The PDK used here is IHP SG13G2 with a modified .lib file: the timing, capacitance and power values were changed, while the .lef, .gds and wire RC files are unchanged. All results below are for the modified .lib, and differ from what the original PDK gives.

[src/rtl/hood_pkg.sv]
`default_nettype none
// ============================================================================
// Module      : hood_pkg
// Description : Shared encodings for the range-hood mode scheduler: mode
//               states, fan level constants and button decode helpers.
// Revision    : 1.0 - initial release
// ============================================================================
package hood_pkg;

  // Mode encoding; values are visible on the state output port.
  typedef enum logic [2:0] {
    ST_OFF        = 3'd0,
    ST_STANDBY    = 3'd1,
    ST_MENU       = 3'd2,
    ST_LEVEL1     = 3'd3,
    ST_LEVEL2     = 3'd4,
    ST_TURBO      = 3'd5,
    ST_TURBO_EXIT = 3'd6,
    ST_CLEAN      = 3'd7
  } hood_state_e;

  localparam logic [1:0] FAN_OFF   = 2'd0;
  localparam logic [1:0] FAN_L1    = 2'd1;
  localparam logic [1:0] FAN_L2    = 2'd2;
  localparam logic [1:0] FAN_TURBO = 2'd3;

  // Single winning button after priority resolution.
  typedef enum logic [2:0] {
    BTN_NONE  = 3'd0,
    BTN_MENU  = 3'd1,
    BTN_CLEAN = 3'd2,
    BTN_L3    = 3'd3,
    BTN_L2    = 3'd4,
    BTN_L1    = 3'd5
  } btn_e;

  // menu > clean > l3 > l2 > l1; lower-priority presses are dropped.
  function automatic btn_e decode_btn(input logic menu, input logic clean,
                                      input logic l3, input logic l2,
                                      input logic l1);
    if (menu)       return BTN_MENU;
    else if (clean) return BTN_CLEAN;
    else if (l3)    return BTN_L3;
    else if (l2)    return BTN_L2;
    else if (l1)    return BTN_L1;
    else            return BTN_NONE;
  endfunction

  function automatic logic [1:0] fan_for_state(input hood_state_e s);
    case (s)
      ST_LEVEL1:                return FAN_L1;
      ST_LEVEL2:                return FAN_L2;
      ST_TURBO, ST_TURBO_EXIT:  return FAN_TURBO;
      default:                  return FAN_OFF;
    endcase
  endfunction

endpackage
`default_nettype wire

[src/rtl/sec_tick_gen.sv]
`default_nettype none
// ============================================================================
// Module      : sec_tick_gen
// Description : Divides clk down to a one-cycle pulse every CLK_HZ cycles.
//               restart zeroes the divider so a new period begins next cycle.
// Revision    : 1.0 - initial release
// ============================================================================
module sec_tick_gen #(
  parameter int CLK_HZ = 100_000_000
) (
  input  logic clk,
  input  logic rst_n,
  input  logic restart,
  output logic tick
);

  localparam int          CW       = (CLK_HZ > 1) ? $clog2(CLK_HZ) : 1;
  localparam logic [CW-1:0] TERMINAL = CW'(CLK_HZ - 1);

  logic [CW-1:0] count;

  // Free-running divider, cleared on restart or when a period completes.
  always_ff @(posedge clk or negedge rst_n) begin
    if (!rst_n) begin
      count <= '0;
    end else if (restart || (count == TERMINAL)) begin
      count <= '0;
    end else begin
      count <= count + CW'(1);
    end
  end

  assign tick = (count == TERMINAL);

endmodule
`default_nettype wire

[src/rtl/hood_mode_scheduler.sv]
`default_nettype none
// ============================================================================
// Module      : hood_mode_scheduler
// Description : Range-hood mode sequencer. Resolves button pulses into one
//               active mode, drives fan level and cleaning enable, and runs
//               the per-mode second countdowns. All outputs are registered.
// Revision    : 1.0 - initial release
// ============================================================================
module hood_mode_scheduler
  import hood_pkg::*;
#(
  parameter int CLK_HZ     = 100_000_000,
  parameter int TURBO_SECS = 60,
  parameter int EXIT_SECS  = 60,
  parameter int CLEAN_SECS = 180
) (
  input  logic       clk,
  input  logic       rst_n,
  input  logic       power_on,
  input  logic       btn_menu,
  input  logic       btn_l1,
  input  logic       btn_l2,
  input  logic       btn_l3,
  input  logic       btn_clean,
  input  logic       clean_done,
  output logic [2:0] state,
  output logic [1:0] fan_level,
  output logic       clean_sel,
  output logic [7:0] remaining,
  output logic       turbo_used,
  output logic       alert
);

  hood_state_e state_q, state_d;
  logic [7:0]  remaining_d;
  logic        turbo_used_d;
  logic        alert_d;
  logic        tick;
  logic        restart;
  logic        expiry;
  logic        any_btn;
  btn_e        btn;

  // Any state change restarts the second divider so the first decrement
  // lands exactly one full second after entering a timed mode.
  sec_tick_gen #(.CLK_HZ(CLK_HZ)) u_tick (
    .clk     (clk),
    .rst_n   (rst_n),
    .restart (restart),
    .tick    (tick)
  );

  function automatic logic [7:0] load_count(input hood_state_e s);
    case (s)
      ST_TURBO:      return 8'(TURBO_SECS);
      ST_TURBO_EXIT: return 8'(EXIT_SECS);
      ST_CLEAN:      return 8'(CLEAN_SECS);
      default:       return 8'd0;
    endcase
  endfunction

  assign btn     = decode_btn(btn_menu, btn_clean, btn_l3, btn_l2, btn_l1);
  assign any_btn = btn_menu | btn_clean | btn_l3 | btn_l2 | btn_l1;
  assign expiry  = tick && (remaining == 8'd1);
  assign restart = (state_d != state_q);

  // Next-mode, countdown, turbo latch and alert decisions.
  always_comb begin
    state_d      = state_q;
    turbo_used_d = turbo_used;
    alert_d      = alert;
    remaining_d  = remaining;

    if (!power_on) begin
      state_d      = ST_OFF;
      turbo_used_d = 1'b0;
      alert_d      = 1'b0;
    end else begin
      if (any_btn) alert_d = 1'b0;
      case (state_q)
        ST_OFF:     state_d = ST_STANDBY;
        ST_STANDBY: if (btn == BTN_MENU) state_d = ST_MENU;
        ST_MENU: begin
          case (btn)
            BTN_MENU:  state_d = ST_STANDBY;
            BTN_L1:    state_d = ST_LEVEL1;
            BTN_L2:    state_d = ST_LEVEL2;
            BTN_CLEAN: state_d = ST_CLEAN;
            BTN_L3: begin
              if (!turbo_used) begin
                state_d      = ST_TURBO;
                turbo_used_d = 1'b1;
              end
            end
            default: ;
          endcase
        end
        ST_LEVEL1: begin
          if (btn == BTN_MENU)    state_d = ST_STANDBY;
          else if (btn == BTN_L2) state_d = ST_LEVEL2;
        end
        ST_LEVEL2: begin
          if (btn == BTN_MENU)    state_d = ST_STANDBY;
          else if (btn == BTN_L1) state_d = ST_LEVEL1;
        end
        ST_TURBO: begin
          // A menu press in the expiry cycle still takes the exit path.
          if (btn == BTN_MENU) state_d = ST_TURBO_EXIT;
          else if (expiry)     state_d = ST_LEVEL2;
        end
        ST_TURBO_EXIT: if (expiry) state_d = ST_STANDBY;
        ST_CLEAN: begin
          if (clean_done || expiry) begin
            state_d = ST_STANDBY;
            alert_d = 1'b1;
          end
        end
        default: state_d = ST_OFF;
      endcase
    end

    if (state_d != state_q) begin
      remaining_d = load_count(state_d);
    end else if (tick && (remaining != 8'd0)) begin
      remaining_d = remaining - 8'd1;
    end
  end

  // Output and state registers; outputs are derived from the next state so
  // they change on the same edge as the mode.
  always_ff @(posedge clk or negedge rst_n) begin
    if (!rst_n) begin
      state_q    <= ST_OFF;
      fan_level  <= FAN_OFF;
      clean_sel  <= 1'b0;
      remaining  <= 8'd0;
      turbo_used <= 1'b0;
      alert      <= 1'b0;
    end else begin
      state_q    <= state_d;
      fan_level  <= fan_for_state(state_d);
      clean_sel  <= (state_d == ST_CLEAN);
      remaining  <= remaining_d;
      turbo_used <= turbo_used_d;
      alert      <= alert_d;
    end
  end

  assign state = state_q;

endmodule
`default_nettype wire

[config.mk]
export PLATFORM = ihp-sg13g2
export DESIGN_NAME = hood_mode_scheduler
export DESIGN_NICKNAME = d
export VERILOG_FILES = /design/src/rtl/hood_pkg.sv /design/src/rtl/sec_tick_gen.sv /design/src/rtl/hood_mode_scheduler.sv
export SDC_FILE = /design/constraint.sdc
export NUM_CORES = 1
export LEC_CHECK = 0
export ABC_AREA = 1
export ABC_CLOCK_PERIOD_IN_PS = 1300
export BUFFER_PORTS_ARGS = -buffer_cell sg13g2_buf_2
export CAP_MARGIN = 40
export CORE_MARGIN = 18
export CORE_UTILIZATION = 60
export DETAILED_ROUTE_END_ITERATION = 12
export HOLD_SLACK_MARGIN = 0.05
export LIB_FILES = /design/modified/sg13g2_stdcell_typ_1p20V_25C.lib
export PLACE_DENSITY_LB_ADDON = 0.12
export SYNTH_ARGS = -nofsm -noshare
export SYNTH_HDL_FRONTEND = slang
export SYNTH_SLANG_ARGS = --single-unit
[constraint.sdc]
create_clock -name clk -period 1.3 [get_ports clk]
set_input_delay 0.065 -clock clk [delete_from_list [all_inputs] [get_ports clk]]
set_output_delay 0.065 -clock clk [all_outputs]
set_load 0.01 [all_outputs]
[ihp-sg13g2_excerpts/config.mk]
# Excerpt of ihp-sg13g2/config.mk
# A value set with ?= is a default, which the design's own settings replace.
export DONT_USE_CELLS += \
sg13g2_lgcp_1 \
sg13g2_sighold \
sg13g2_slgcp_1 \
sg13g2_dfrbp_2
export IO_PLACER_V ?= Metal2
export IO_PLACER_H ?= Metal3
export CORE_MARGIN ?= 17.5
export PLACE_DENSITY ?= 0.65
export MIN_ROUTING_LAYER    ?= Metal2
export MAX_ROUTING_LAYER    ?= Metal5
[ihp-sg13g2_excerpts/tech.lef]
# Excerpt of ihp-sg13g2/lef/sg13g2_tech.lef
LAYER Metal1
  TYPE ROUTING ;
  DIRECTION HORIZONTAL ;
  PITCH 0.42 ;
  WIDTH 0.16 ;
END Metal1
LAYER Metal2
  TYPE ROUTING ;
  DIRECTION VERTICAL ;
  PITCH 0.48 ;
  WIDTH 0.20 ;
END Metal2
LAYER Metal3
  TYPE ROUTING ;
  DIRECTION HORIZONTAL ;
  PITCH 0.42 ;
  WIDTH 0.20 ;
END Metal3
LAYER Metal4
  TYPE ROUTING ;
  DIRECTION VERTICAL ;
  PITCH 0.48 ;
  WIDTH 0.20 ;
END Metal4
LAYER Metal5
  TYPE ROUTING ;
  DIRECTION HORIZONTAL ;
  PITCH 0.42 ;
  WIDTH 0.20 ;
END Metal5
# Excerpt of ihp-sg13g2/lef/sg13g2_stdcell.lef
SITE CoreSite
  CLASS CORE ;
  SIZE 0.48 BY 3.78 ;
END CoreSite
[ihp-sg13g2_excerpts/setRC.tcl]
# Excerpt of ihp-sg13g2/setRC.tcl
# kohm/um and pF/um, for estimates until the routed wires are extracted.
set_layer_rc -layer Metal2 -resistance 2.53519E-03 -capacitance 1.69121E-04
set_layer_rc -layer Metal3 -resistance 1.54329E-03 -capacitance 1.82832E-04
set_layer_rc -layer Metal4 -resistance 6.31424E-04 -capacitance 1.66454E-04
set_layer_rc -layer Metal5 -resistance 6.84051E-04 -capacitance 8.57431E-05
set_wire_rc -signal -resistance 2.07259E-03 -capacitance 1.73072E-04
set_wire_rc -clock -resistance 2.48603E-03 -capacitance 1.44812E-04
[ihp-sg13g2_excerpts/modified/cells.lib]
/* modified .lib (not the original values) */
/* Excerpt of the modified library that the flow read. It holds, for a selection of cell families,
   the type with the most instances after synthesis. Some cells of the worst setup path after
   synthesis are included. Delay tables are given for some arcs of that path, cut to the rows and
   columns near its slews and loads. Further tables are examples, with their first few index points
   only. Other cells, attributes and tables are omitted. */
/* /design/modified/sg13g2_stdcell_typ_1p20V_25C.lib (modified) */
library (sg13g2_stdcell_typ_1p20V_25C) {
  delay_model : table_lookup;
  capacitive_load_unit (1,pf);
  leakage_power_unit : "1pW";
  time_unit : "1ns";
  voltage_unit : "1V";
  nom_voltage : 1.2;
  power_lut_template (POWER_7x7ds1) {
    variable_1 : input_transition_time;
    variable_2 : total_output_net_capacitance;
  }
  lu_table_template (TIMING_DELAY_7x7ds1) {
    variable_1 : input_net_transition;
    variable_2 : total_output_net_capacitance;
  }
  power_lut_template (passive_POWER_7x1ds1) {
    variable_1 : input_transition_time;
  }
  cell (sg13g2_a21oi_1) {
    area : 9.072;
    cell_leakage_power : 97.3055;
    pin (Y) {
      direction : "output";
      function : "!((A1*A2)+B1)";
      timing () {
        related_pin : "A1";
        timing_sense : negative_unate;
        timing_type : combinational;
        cell_rise (TIMING_DELAY_7x7ds1) {
          index_1 ("0.0186, 0.0966");
          index_2 ("0.001, 0.0234, 0.039");
          values ( \
            "0.0337753, 0.128666, 0.19349", \
            "0.0523064, 0.152037, 0.217166" \
          );
        }
      }
    }
    pin (A1) {
      direction : "input";
      capacitance : 0.0022303;
      rise_capacitance : 0.00220958;
      fall_capacitance : 0.00225102;
    }
    pin (A2) {
      direction : "input";
      capacitance : 0.00225662;
      rise_capacitance : 0.00229091;
      fall_capacitance : 0.00222234;
    }
    pin (B1) {
      direction : "input";
      capacitance : 0.00212993;
      rise_capacitance : 0.00218211;
      fall_capacitance : 0.00207776;
    }
  }
  cell (sg13g2_and2_1) {
    area : 9.072;
    cell_leakage_power : 127.977;
    pin (X) {
      direction : "output";
      function : "(A*B)";
      timing () {
        related_pin : "A";
        timing_sense : positive_unate;
        timing_type : combinational;
        cell_rise (TIMING_DELAY_7x7ds1) {
          index_1 ("0.0186, 0.0966, 0.174");
          index_2 ("0.001, 0.0234, 0.039");
          values ( \
            "0.0377896, 0.0769967, 0.101907", \
            "0.0561377, 0.0958996, 0.120767", \
            "0.0681783, 0.108411, 0.133407" \
          );
        }
      }
    }
    pin (A) {
      direction : "input";
      capacitance : 0.00170352;
      rise_capacitance : 0.00170473;
      fall_capacitance : 0.0017023;
    }
    pin (B) {
      direction : "input";
      capacitance : 0.0016992;
      rise_capacitance : 0.00173496;
      fall_capacitance : 0.00166344;
    }
  }
  cell (sg13g2_buf_4) {
    area : 14.5152;
    cell_leakage_power : 570.128;
    pin (X) {
      direction : "output";
      function : "A";
      timing () {
        related_pin : "A";
        timing_sense : positive_unate;
        timing_type : combinational;
        cell_rise (TIMING_DELAY_7x7ds1) {
          index_1 ("0.0186, 0.0966, 0.174");
          index_2 ("0.001, 0.0936");
          values ( \
            "0.0460608, 0.0952068", \
            "0.0731653, 0.12308", \
            "0.0923449, 0.143867" \
          );
        }
      }
    }
    pin (A) {
      direction : "input";
      capacitance : 0.00362811;
      rise_capacitance : 0.00378202;
      fall_capacitance : 0.00347421;
    }
  }
  cell (sg13g2_dfrbpq_1) {
    area : 48.9888;
    cell_leakage_power : 469.675;
    pin (Q) {
      direction : "output";
      function : "IQ";
      timing () {
        related_pin : "CLK";
        timing_sense : non_unate;
        timing_type : rising_edge;
        cell_rise (TIMING_DELAY_7x7ds1) {
          index_1 ("0.0186, 0.0966");
          index_2 ("0.001, 0.0234, 0.039");
          values ( \
            "0.128176, 0.181676, 0.217195", \
            "0.158984, 0.212956, 0.24857" \
          );
        }
      }
    }
    pin (CLK) {
      direction : "input";
      capacitance : 0.0025758;
      rise_capacitance : 0.0027615;
      fall_capacitance : 0.00235916;
      internal_power () {
        rise_power (passive_POWER_7x1ds1) {
          index_1 ("0.0186, 0.0966, 0.174");
          values ( \
            "0.0102735, 0.00991427, 0.00993882" \
          );
        }
      }
    }
    pin (D) {
      direction : "input";
      capacitance : 0.00132025;
      rise_capacitance : 0.00131086;
      fall_capacitance : 0.00132964;
    }
    pin (RESET_B) {
      direction : "input";
      capacitance : 0.00473059;
      rise_capacitance : 0.00473983;
      fall_capacitance : 0.00472289;
    }
    ff (IQ,IQN) {
      clear : "RESET_B'";
      clocked_on : "CLK";
      next_state : "D";
    }
  }
  cell (sg13g2_inv_1) {
    area : 5.4432;
    cell_leakage_power : 49.7725;
    pin (Y) {
      direction : "output";
      function : "!(A)";
      timing () {
        related_pin : "A";
        timing_sense : negative_unate;
        timing_type : combinational;
        cell_rise (TIMING_DELAY_7x7ds1) {
          index_1 ("0.0186, 0.0966, 0.174");
          index_2 ("0.001, 0.0234, 0.039");
          values ( \
            "0.0154235, 0.0636727, 0.0961028", \
            "0.0298751, 0.0955342, 0.129256", \
            "0.0370945, 0.120773, 0.158428" \
          );
        }
      }
    }
    pin (A) {
      direction : "input";
      capacitance : 0.00217926;
      rise_capacitance : 0.00221859;
      fall_capacitance : 0.00213994;
    }
  }
  cell (sg13g2_nand2_1) {
    area : 7.2576;
    cell_leakage_power : 64.9965;
    pin (Y) {
      direction : "output";
      function : "!(A*B)";
      timing () {
        related_pin : "A";
        timing_sense : negative_unate;
        timing_type : combinational;
        cell_rise (TIMING_DELAY_7x7ds1) {
          index_1 ("0.0186, 0.0966");
          index_2 ("0.001, 0.0234");
          values ( \
            "0.0131764, 0.050379", \
            "0.0253492, 0.0751175" \
          );
        }
      }
      internal_power () {
        related_pin : "B";
        rise_power (POWER_7x7ds1) {
          index_1 ("0.0186, 0.0966, 0.174");
          index_2 ("0.001, 0.0234");
          values ( \
            "0.0033184, 0.00356939", \
            "0.00305888, 0.00333781", \
            "0.00325679, 0.0032329" \
          );
        }
      }
    }
    pin (A) {
      direction : "input";
      capacitance : 0.00207787;
      rise_capacitance : 0.0021079;
      fall_capacitance : 0.00204784;
    }
    pin (B) {
      direction : "input";
      capacitance : 0.00214425;
      rise_capacitance : 0.00222914;
      fall_capacitance : 0.00205934;
    }
  }
  cell (sg13g2_nand4_1) {
    area : 10.8864;
    pin (Y) {
      direction : "output";
      function : "!(A*B*C*D)";
      timing () {
        related_pin : "A";
        timing_sense : negative_unate;
        timing_type : combinational;
        cell_fall (TIMING_DELAY_7x7ds1) {
          index_1 ("0.0186, 0.0966, 0.174");
          index_2 ("0.001, 0.0234");
          values ( \
            "0.0331425, 0.137002", \
            "0.0483046, 0.156311", \
            "0.0589877, 0.175592" \
          );
        }
      }
    }
    pin (A) {
      direction : "input";
      capacitance : 0.00206714;
      rise_capacitance : 0.00208978;
      fall_capacitance : 0.0020445;
    }
    pin (B) {
      direction : "input";
      capacitance : 0.00216744;
      rise_capacitance : 0.00223703;
      fall_capacitance : 0.00209786;
    }
    pin (C) {
      direction : "input";
      capacitance : 0.00218093;
      rise_capacitance : 0.00225966;
      fall_capacitance : 0.0021022;
    }
    pin (D) {
      direction : "input";
      capacitance : 0.00215952;
      rise_capacitance : 0.00224731;
      fall_capacitance : 0.00207174;
    }
  }
  cell (sg13g2_nor2_1) {
    area : 7.2576;
    cell_leakage_power : 67.168;
    pin (Y) {
      direction : "output";
      function : "!(A+B)";
      internal_power () {
        related_pin : "B";
        rise_power (POWER_7x7ds1) {
          index_1 ("0.0186, 0.0966, 0.174");
          index_2 ("0.001, 0.0234, 0.039");
          values ( \
            "0.0037573, 0.00446007, 0.00446429", \
            "0.00361699, 0.00403401, 0.00409376", \
            "0.00387618, 0.00399681, 0.00402883" \
          );
        }
      }
    }
    pin (A) {
      direction : "input";
      capacitance : 0.00249336;
      rise_capacitance : 0.00246999;
      fall_capacitance : 0.00251673;
    }
    pin (B) {
      direction : "input";
      capacitance : 0.00239363;
      rise_capacitance : 0.00245407;
      fall_capacitance : 0.00233318;
    }
  }
  cell (sg13g2_nor2b_2) {
    area : 12.7008;
    pin (Y) {
      direction : "output";
      function : "!(A+!B_N)";
      timing () {
        related_pin : "B_N";
        timing_sense : positive_unate;
        timing_type : combinational;
        cell_rise (TIMING_DELAY_7x7ds1) {
          index_1 ("0.0186, 0.0966");
          index_2 ("0.001, 0.0468");
          values ( \
            "0.04792, 0.130529", \
            "0.0711162, 0.153797" \
          );
        }
      }
    }
    pin (A) {
      direction : "input";
      capacitance : 0.00465075;
      rise_capacitance : 0.00477894;
      fall_capacitance : 0.00452257;
    }
    pin (B_N) {
      direction : "input";
      capacitance : 0.00219799;
      rise_capacitance : 0.00223452;
      fall_capacitance : 0.00216145;
    }
  }
  cell (sg13g2_o21ai_1) {
    area : 9.072;
    cell_leakage_power : 127.906;
    pin (Y) {
      direction : "output";
      function : "!((A1+A2)*B1)";
      timing () {
        related_pin : "A1";
        timing_sense : negative_unate;
        timing_type : combinational;
        cell_rise (TIMING_DELAY_7x7ds1) {
          index_1 ("0.0186, 0.0966, 0.174");
          index_2 ("0.001, 0.0234");
          values ( \
            "0.0374312, 0.125231", \
            "0.053395, 0.143378", \
            "0.063775, 0.158908" \
          );
        }
      }
    }
    pin (A1) {
      direction : "input";
      capacitance : 0.00296696;
      rise_capacitance : 0.00304848;
      fall_capacitance : 0.00288545;
    }
    pin (A2) {
      direction : "input";
      capacitance : 0.00293973;
      rise_capacitance : 0.00310424;
      fall_capacitance : 0.00277522;
    }
    pin (B1) {
      direction : "input";
      capacitance : 0.00282447;
      rise_capacitance : 0.00290367;
      fall_capacitance : 0.00274528;
    }
  }
  cell (sg13g2_xnor2_1) {
    area : 14.5152;
    cell_leakage_power : 233.72;
    pin (Y) {
      direction : "output";
      function : "!(A^B)";
      timing () {
        related_pin : "A";
        timing_sense : non_unate;
        timing_type : combinational;
        cell_rise (TIMING_DELAY_7x7ds1) {
          index_1 ("0.0186, 0.0966");
          index_2 ("0.001, 0.0234");
          values ( \
            "0.0505884, 0.173366", \
            "0.0762022, 0.203282" \
          );
        }
      }
    }
    pin (A) {
      direction : "input";
      capacitance : 0.00511583;
      rise_capacitance : 0.00514603;
      fall_capacitance : 0.00508563;
    }
    pin (B) {
      direction : "input";
      capacitance : 0.00463036;
      rise_capacitance : 0.00464975;
      fall_capacitance : 0.00461098;
    }
  }
}
Results with the modified .lib:
; Word-level counts from Yosys, hierarchy flattened
; Index checks and enable logic that the tools add are counted.
; Widths: inputs -> output; s select.
[totals]
register_bits = 43
in_bits = 9
out_inout_bits = 16
word_cells = 74
[classes]
addsub = 2
n_eq_ne = 22
n_mux = 30
n_bitwise = 4
reduce_logical = 9
[ops]
columns = cell, n
row1 = $mux 3, 16
row2 = $eq 3x3->1 const B, 10
row3 = $add 27x1->27 const B, 1
row4 = $eq 27x27->1 const B, 1
row5 = $mux 27, 1
row6 = $pmux 3 s8, 1
row7 = $mux 8, 2
row8 = $pmux 8 s2, 1
row9 = $eq 3x2->1 const B, 5
row10 = $pmux 3 s5, 1
row11 = $eq 8x1->1 const B, 1
row12 = $reduce_bool 8->1, 1
row13 = $sub 8x1->8 const B, 1
row14 = $mux 1, 7
row15 = $eq 3x1->1 const B, 2
row16 = $pmux 2 s3, 1
row17 = $ne 2x1->1 const B, 2
row18 = $or 1x1->1, 4
row19 = $logic_not 3->1, 1
row20 = $ne 3x3->1, 1
row21 = $logic_and 1x1->1, 2
row22 = $logic_or 1x1->1, 2
row23 = $reduce_and 2->1, 1
row24 = $reduce_bool 2->1, 1
row25 = $reduce_or 2->1, 1

; Longest topological paths before layout
[depth]
ltp_word = 14
depth_mapped = 20
ltp_nobuf = 20

; Hierarchy
; Synthesis repeated with hierarchy kept, for this count alone.
[unflattened]
cells_unflattened = 350
hier_area_um2 = 4643.0
[by_module_without_submodules]
columns = mod, instances, cells_per_inst, area_per_inst_um2, seq_area_each_um2
row1 = sec_tick_gen, 1, 151, 2322.4, 1322.7
row2 = hood_mode_scheduler, 1, 199, 2320.6, 783.8

; Least setup slack after synthesis
; Ideal clock, no wire load.
[synth_timing]
path_type = flip-flop to flip-flop
start = register u_tick.count[0]
end = register u_tick.count[26]
setup_time_ns = 0.094
t_arrival_ns = 0.753
required_ns = 1.206
slack_ns = 0.453
path_stages_with_launch = 12
n_path_buf = 0
period_less_slack_ns = 0.847
path_cell_list = dfrbpq_1 -> nand2_2 -> nor3_2 -> nand4_1 -> nor3_2 -> nand4_1 -> nor2b_2 -> nand4_1 -> nor2b_2 -> nand3_1 -> nand2_1 -> nor2b_2
[synth_between]
elab_chain_cells = 9
elab_cells_between_ends = 13
classes_between = 1 x add/sub / 2 x eq/ne / 7 x mux / 3 x reduce/logical
[synth_lines]
columns = element, line
row1 = start: declaration, sec_tick_gen.sv:20  ; logic [CW-1:0] count;
row2 = start signal: assignment, sec_tick_gen.sv:29  ; count <= count + CW'(1);
row3 = $eq 27x27->1, "sec_tick_gen.sv:26, sec_tick_gen.sv:33"
row4 = $logic_and 1x1->1, hood_mode_scheduler.sv:64  ; assign expiry = tick && (remaining == 8'd1);
row5 = $mux 3 or $logic_or 1x1->1 (tied branches), "hood_mode_scheduler.sv:109, hood_mode_scheduler.sv:113"
row6 = $mux 3 (on tied branches), "hood_mode_scheduler.sv:108, hood_mode_scheduler.sv:113"
row7 = $pmux 3 s8, hood_mode_scheduler.sv:80  ; case (state_q)
row8 = $mux 3, hood_mode_scheduler.sv:74  ; if (!power_on) begin
row9 = $ne 3x3->1, hood_mode_scheduler.sv:65  ; assign restart = (state_d != state_q);
row10 = $logic_or 1x1->1, sec_tick_gen.sv:26  ; end else if (restart || (count == TERMINAL)) begin
row11 = $mux 27 (*), sec_tick_gen.sv:26
; Mark *: on every way between the ends. The rest lies on a longest branch, timed or not.
; A chain may end at the register's enable or synchronous reset.

; Worst setup path in the final report
[layout_timing]
start = register u_tick.count[21]
end = register u_tick.count[14]
[layout_between]
elab_chain_cells = 9
elab_cells_between_ends = 12
classes_between = 2 x eq/ne / 7 x mux / 3 x reduce/logical
[layout_lines]
columns = element, line
row1 = $eq 27x27->1 (*), "sec_tick_gen.sv:26, sec_tick_gen.sv:33"
row2 = $logic_and 1x1->1, hood_mode_scheduler.sv:64
row3 = $mux 3 or $logic_or 1x1->1 (tied branches), "hood_mode_scheduler.sv:109, hood_mode_scheduler.sv:113"
row4 = $mux 3 (on tied branches), "hood_mode_scheduler.sv:108, hood_mode_scheduler.sv:113"
row5 = $pmux 3 s8, hood_mode_scheduler.sv:80
row6 = $mux 3, hood_mode_scheduler.sv:74
row7 = $ne 3x3->1, hood_mode_scheduler.sv:65
row8 = $logic_or 1x1->1 (*), sec_tick_gen.sv:26
row9 = $mux 27 (*), sec_tick_gen.sv:26
; Marked as above.

; The excerpt's cells in the synthesized netlist
[synth_cells_by_type]
columns = cell, n, area_um2
row1 = nand2_1, 77, 558.8
row2 = nor2_1, 58, 420.9
row3 = inv_1, 51, 277.6
row4 = dfrbpq_1, 43, 2106.5
row5 = o21ai_1, 15, 136.1
row6 = nand4_1, 7, 76.2
row7 = xnor2_1, 5, 72.6
row8 = nor2b_2, 5, 63.5
row9 = a21oi_1, 3, 27.2
row10 = buf_4, 2, 29.0
row11 = and2_1, 1, 9.1
row12 = types not in the excerpt (13), 80, 912.6
row13 = total, 347, 4690.2

; Worst setup path after synthesis, arc by arc
; Ideal clock, no wire load.
[synth_path_start]
path_type = flip-flop to flip-flop
launch_clock_arrival_ns = 0.0000
[synth_path_arcs]
columns = cell, pins, edge_in_out, in_slew_ns, fanout, load_pF, arc_delay_ns
row1 = dfrbpq_1, CLK->Q, rise->rise, 0.0000, 3, 0.0092, 0.1404
row2 = nand2_2, B->Y, rise->fall, 0.0399, 4, 0.0110, 0.0362
row3 = nor3_2, C->Y, fall->rise, 0.0271, 4, 0.0133, 0.0638
row4 = nand4_1, A->Y, rise->fall, 0.0726, 3, 0.0089, 0.0813
row5 = nor3_2, C->Y, fall->rise, 0.0803, 4, 0.0113, 0.0686
row6 = nand4_1, A->Y, rise->fall, 0.0697, 3, 0.0090, 0.0811
row7 = nor2b_2, A->Y, fall->rise, 0.0807, 4, 0.0089, 0.0442
row8 = nand4_1, A->Y, rise->fall, 0.0396, 3, 0.0114, 0.0858
row9 = nor2b_2, A->Y, fall->rise, 0.0930, 4, 0.0091, 0.0469
row10 = nand3_1, A->Y, rise->fall, 0.0414, 2, 0.0039, 0.0402
row11 = nand2_1, A->Y, fall->rise, 0.0351, 1, 0.0022, 0.0179
row12 = nor2b_2, B_N->Y, rise->rise, 0.0132, 1, 0.0013, 0.0469
[synth_capture]
t_arrival_ns = 0.7534
required_ns = 1.2064
slack_ns = 0.4530

Results with the modified .lib:
==> impl_metrics.yaml <==
setup_path:
  crit_end: "u_tick.count[14]"
  cp_max_fo: 8
  r2r_slack_ns: 0.16
  r2r-end: "u_tick.count[14]"
  critical_path_class: "reg2reg"
  end_kind: "flip-flop"
  r2r_cells: 16
  r2r-start: "u_tick.count[21]"
  startpoint_type: "flip-flop"
  required_ns: 1.33
  arrival_ns: 1.17
  startpoint: "u_tick.count[21]"
floorplan:
  core_region_area_um2: 7640
  num_rows: 23
  chipHeight_um: 124
  taps: 0
  start_util: 0.614
  die_x_um: 124
  dieArea_um2: 15500
  io_pins: 25
pwr:
  p_clk_frac: 0.194
  switching_share: 0.202
  p_sw_mw: 0.604
  power.total_mw: 2.99
  peakVddDrop_mv: 7.38
  pwr-share-comb: 0.191
  seq_power_share: 0.615
  p_int_mw: 2.39
  p_per_area_nw_per_um2: 580
  leakagePower_nw: 155
logic_synthesis:
  syn_area_per_cell_um2: 13.5
  synth-seq-cells: 43
  syn-num-nets: 356
  synthMostInstantiatedCell: "nand2_1"
  synth_common_cells: "nand2_1 (77), nor2_1 (58), inv_1 (51), dfrbpq_1 (43), nor3_2 (21)"
  yosysTopAreaCell: "dfrbpq_1"
  synth_ff_type: "dfrbpq_1"
  synth_top_area_frac: 0.449
  yosysWarnings: 1
  syn_inst: 347
  netlist_top_cells_area: "dfrbpq_1 (45%), nand2_1 (12%), nor2_1 (9.0%)"
  ys_types: 24
  synth_area_um2: 4690
  ys_seq_area_frac: 0.449
clock_network:
  clkSlewWorstSetupHoldPaths_ns: 0.03
  insertion_delay_ns: 0.14
  cts_made_buffers: 9
  clock_path_buffers: 2
  htreeDepth: 3
  cts_setup_buffers: 0
  cts_tree: "built"
  cts-root-buf: "buf_4"
  clock-sinks: 43
routing:
  drtIter0Drc: 124
  drt_pass1_iterations: 4
  ant_nets: 0
  post_drt_via_cell_ratio: 5.64
  vias: 2235
  drc_errors: 0
  wl_per_cell_um: 19.1
  wirelength_mm: 7.56
timing:
  worstMarginPinSlew_ns: 0.151
  grt_setup_unrepaired: "false"
  hold_viol_final: 0
  period_needed_ns: 1.14
  fin_hold_ws_ns: 0.0971
  fmax_mhz: 877
  slew_viol_final: 0
  finalSetupTns_ns: 0
  drv_fanout: 0
  setup_viol: 0
  post-route-period-util: 0.877
  relSlewSlack: 0.940
  skew_ns: 0.00349
min_path:
  worstHoldPathType: "in2reg"
status:
  status: "complete, no violations"
finish:
  diodes: 0
  final_layout_size_suffix_gt1_frac: 0.194
  layout.cells.non_filler: 396
  area_growth_pct: 10.0
  fin_area_um2: 5160
  n_fill_cell: 418
  nets: 402
global_routing:
  antenna_found_initial: 0
  grt_pass1_vias: 2187
  grt_max_degree: 9
  grt_pass1_wl_mm: 12.7
  grt_remaining_overflow: 0
  grt_usage: 0.0714
place:
  dp_hpwl_mm: 6.13
  dp_cells: 381
  routabilityCongestion: 0.466
  io_buffers: 24
  dpl-instance-area_um2: 4970
run:
  timing.max_cap.violations: 0
## worst max-delay path, stage by stage, from the launching register on
cell and delay, ns:
dfrbpq_1 0.16, nand2_1 0.04, nor3_2 0.08, nand3_1 0.05
nor2_1 0.07, nand3_1 0.07, nand2b_2 0.03, nand3_1 0.06
nand2_1 0.03, nand2_1 0.02, nand2_1 0.02, nand2_1 0.03
nor2_2 0.08, nand2_2 0.07, buf_2 0.09, buf_1 0.08
nor3_2 0.04
## placed cells by master, fill, tap and decap left out, drive strengths merged
| cell | n |
|---|---|
| inv | 53 |
| nand4 | 7 |
| nor3 | 33 |
| nand3 | 18 |
| buf | 50 |
| a21oi | 3 |
| nand2b | 6 |
| xnor2 | 5 |
| nor2 | 60 |
| and2 | 1 |
| nand3b | 1 |
| xor2 | 1 |
| o21ai | 15 |
| nand2 | 84 |
| nor4 | 2 |
| nor2b | 12 |
| dfrbpq | 43 |
| dlygate4sd3 | 1 |
| a21o | 1 |
## registers in the layout (all words and copies together), names as in the netlist
register,count
remaining,8
state,3
alert,1
fan_level,2
u_tick.count,27
clean_sel,1
turbo_used,1
## how the worst min path moves through the flow
| stage | start | cells after the start | endpoint | slack, ns |
|---|---|---|---|---|
| 4_1_cts | btn_l2 | 6 | alert | 0.09 |
| 3_3_place_gp | power_on | 3 | alert | 0.19 |
| 6_report | btn_l2 | 6 | alert | 0.1 |
| 2_1_floorplan | power_on | 2 | alert | 0.12 |
| 5_1_grt | rst_n | 1 | u_tick.count[26] | 0.09 |
| 3_5_place_dp | power_on | 3 | alert | 0.19 |
## per-layer routing
layer	GRT usage	part of all wire	up-vias	routed length, µm
Metal5	0	0	-	0
Metal2	0.194	0.58	973	4370
Metal4	0	0.027	0	203
Metal3	0.103	0.40	39	2990
Metal1	-	-	1223	-
## through the flow
step	utilization	worst slack, ns
finish	0.676	0.160
global route	0.676	0.00410
CTS	0.676	0.155
detailed placement	0.651	0.169
global placement	0.651	0.204
floorplan	-	0.453
## what timing repair did
action / in CTS / in global routing
resized for setup: 0 / 0
endpoints found under the hold margin: 1 / 0
hold buffers: 1 / 0
endpoints found under the setup margin: 0 / 0
## cell type report
| class | count | area (µm²) | area share |
|---|---|---|---|
| inverters | 53 | 292 | 0.0566 |
| clock buffers | 14 | 176 | 0.0341 |
| repair buffers | 37 | 323 | 0.0626 |
| multi-input cells | 249 | 2260 | 0.438 |
| flip-flops and latches | 43 | 2110 | 0.408 |
## cells by family (layout without fill, tap and decap cells)
family	count (synthesis)	in the layout	synth area share
flops	43	43	0.449
compound gates	19	19	0.0375
simple gates	224	224	0.426
buf+inv	55	104	0.0685
xor+xnor	6	6	0.0186
## power by group through the flow
| stage | Sequential [mW] | Clock, mW | Combinational, mW |
|---|---|---|---|
| finish | 1.84 | 0.580 | 0.573 |
| global route | 1.85 | 0.648 | 0.639 |
| CTS | 1.84 | 0.598 | 0.576 |
| detailed placement | 1.85 | 0 | 0.572 |
| global placement | 1.85 | 0 | 0.566 |
| floorplan | 1.86 | 0 | 0.397 |
Power figures use the tool's default switching activity.
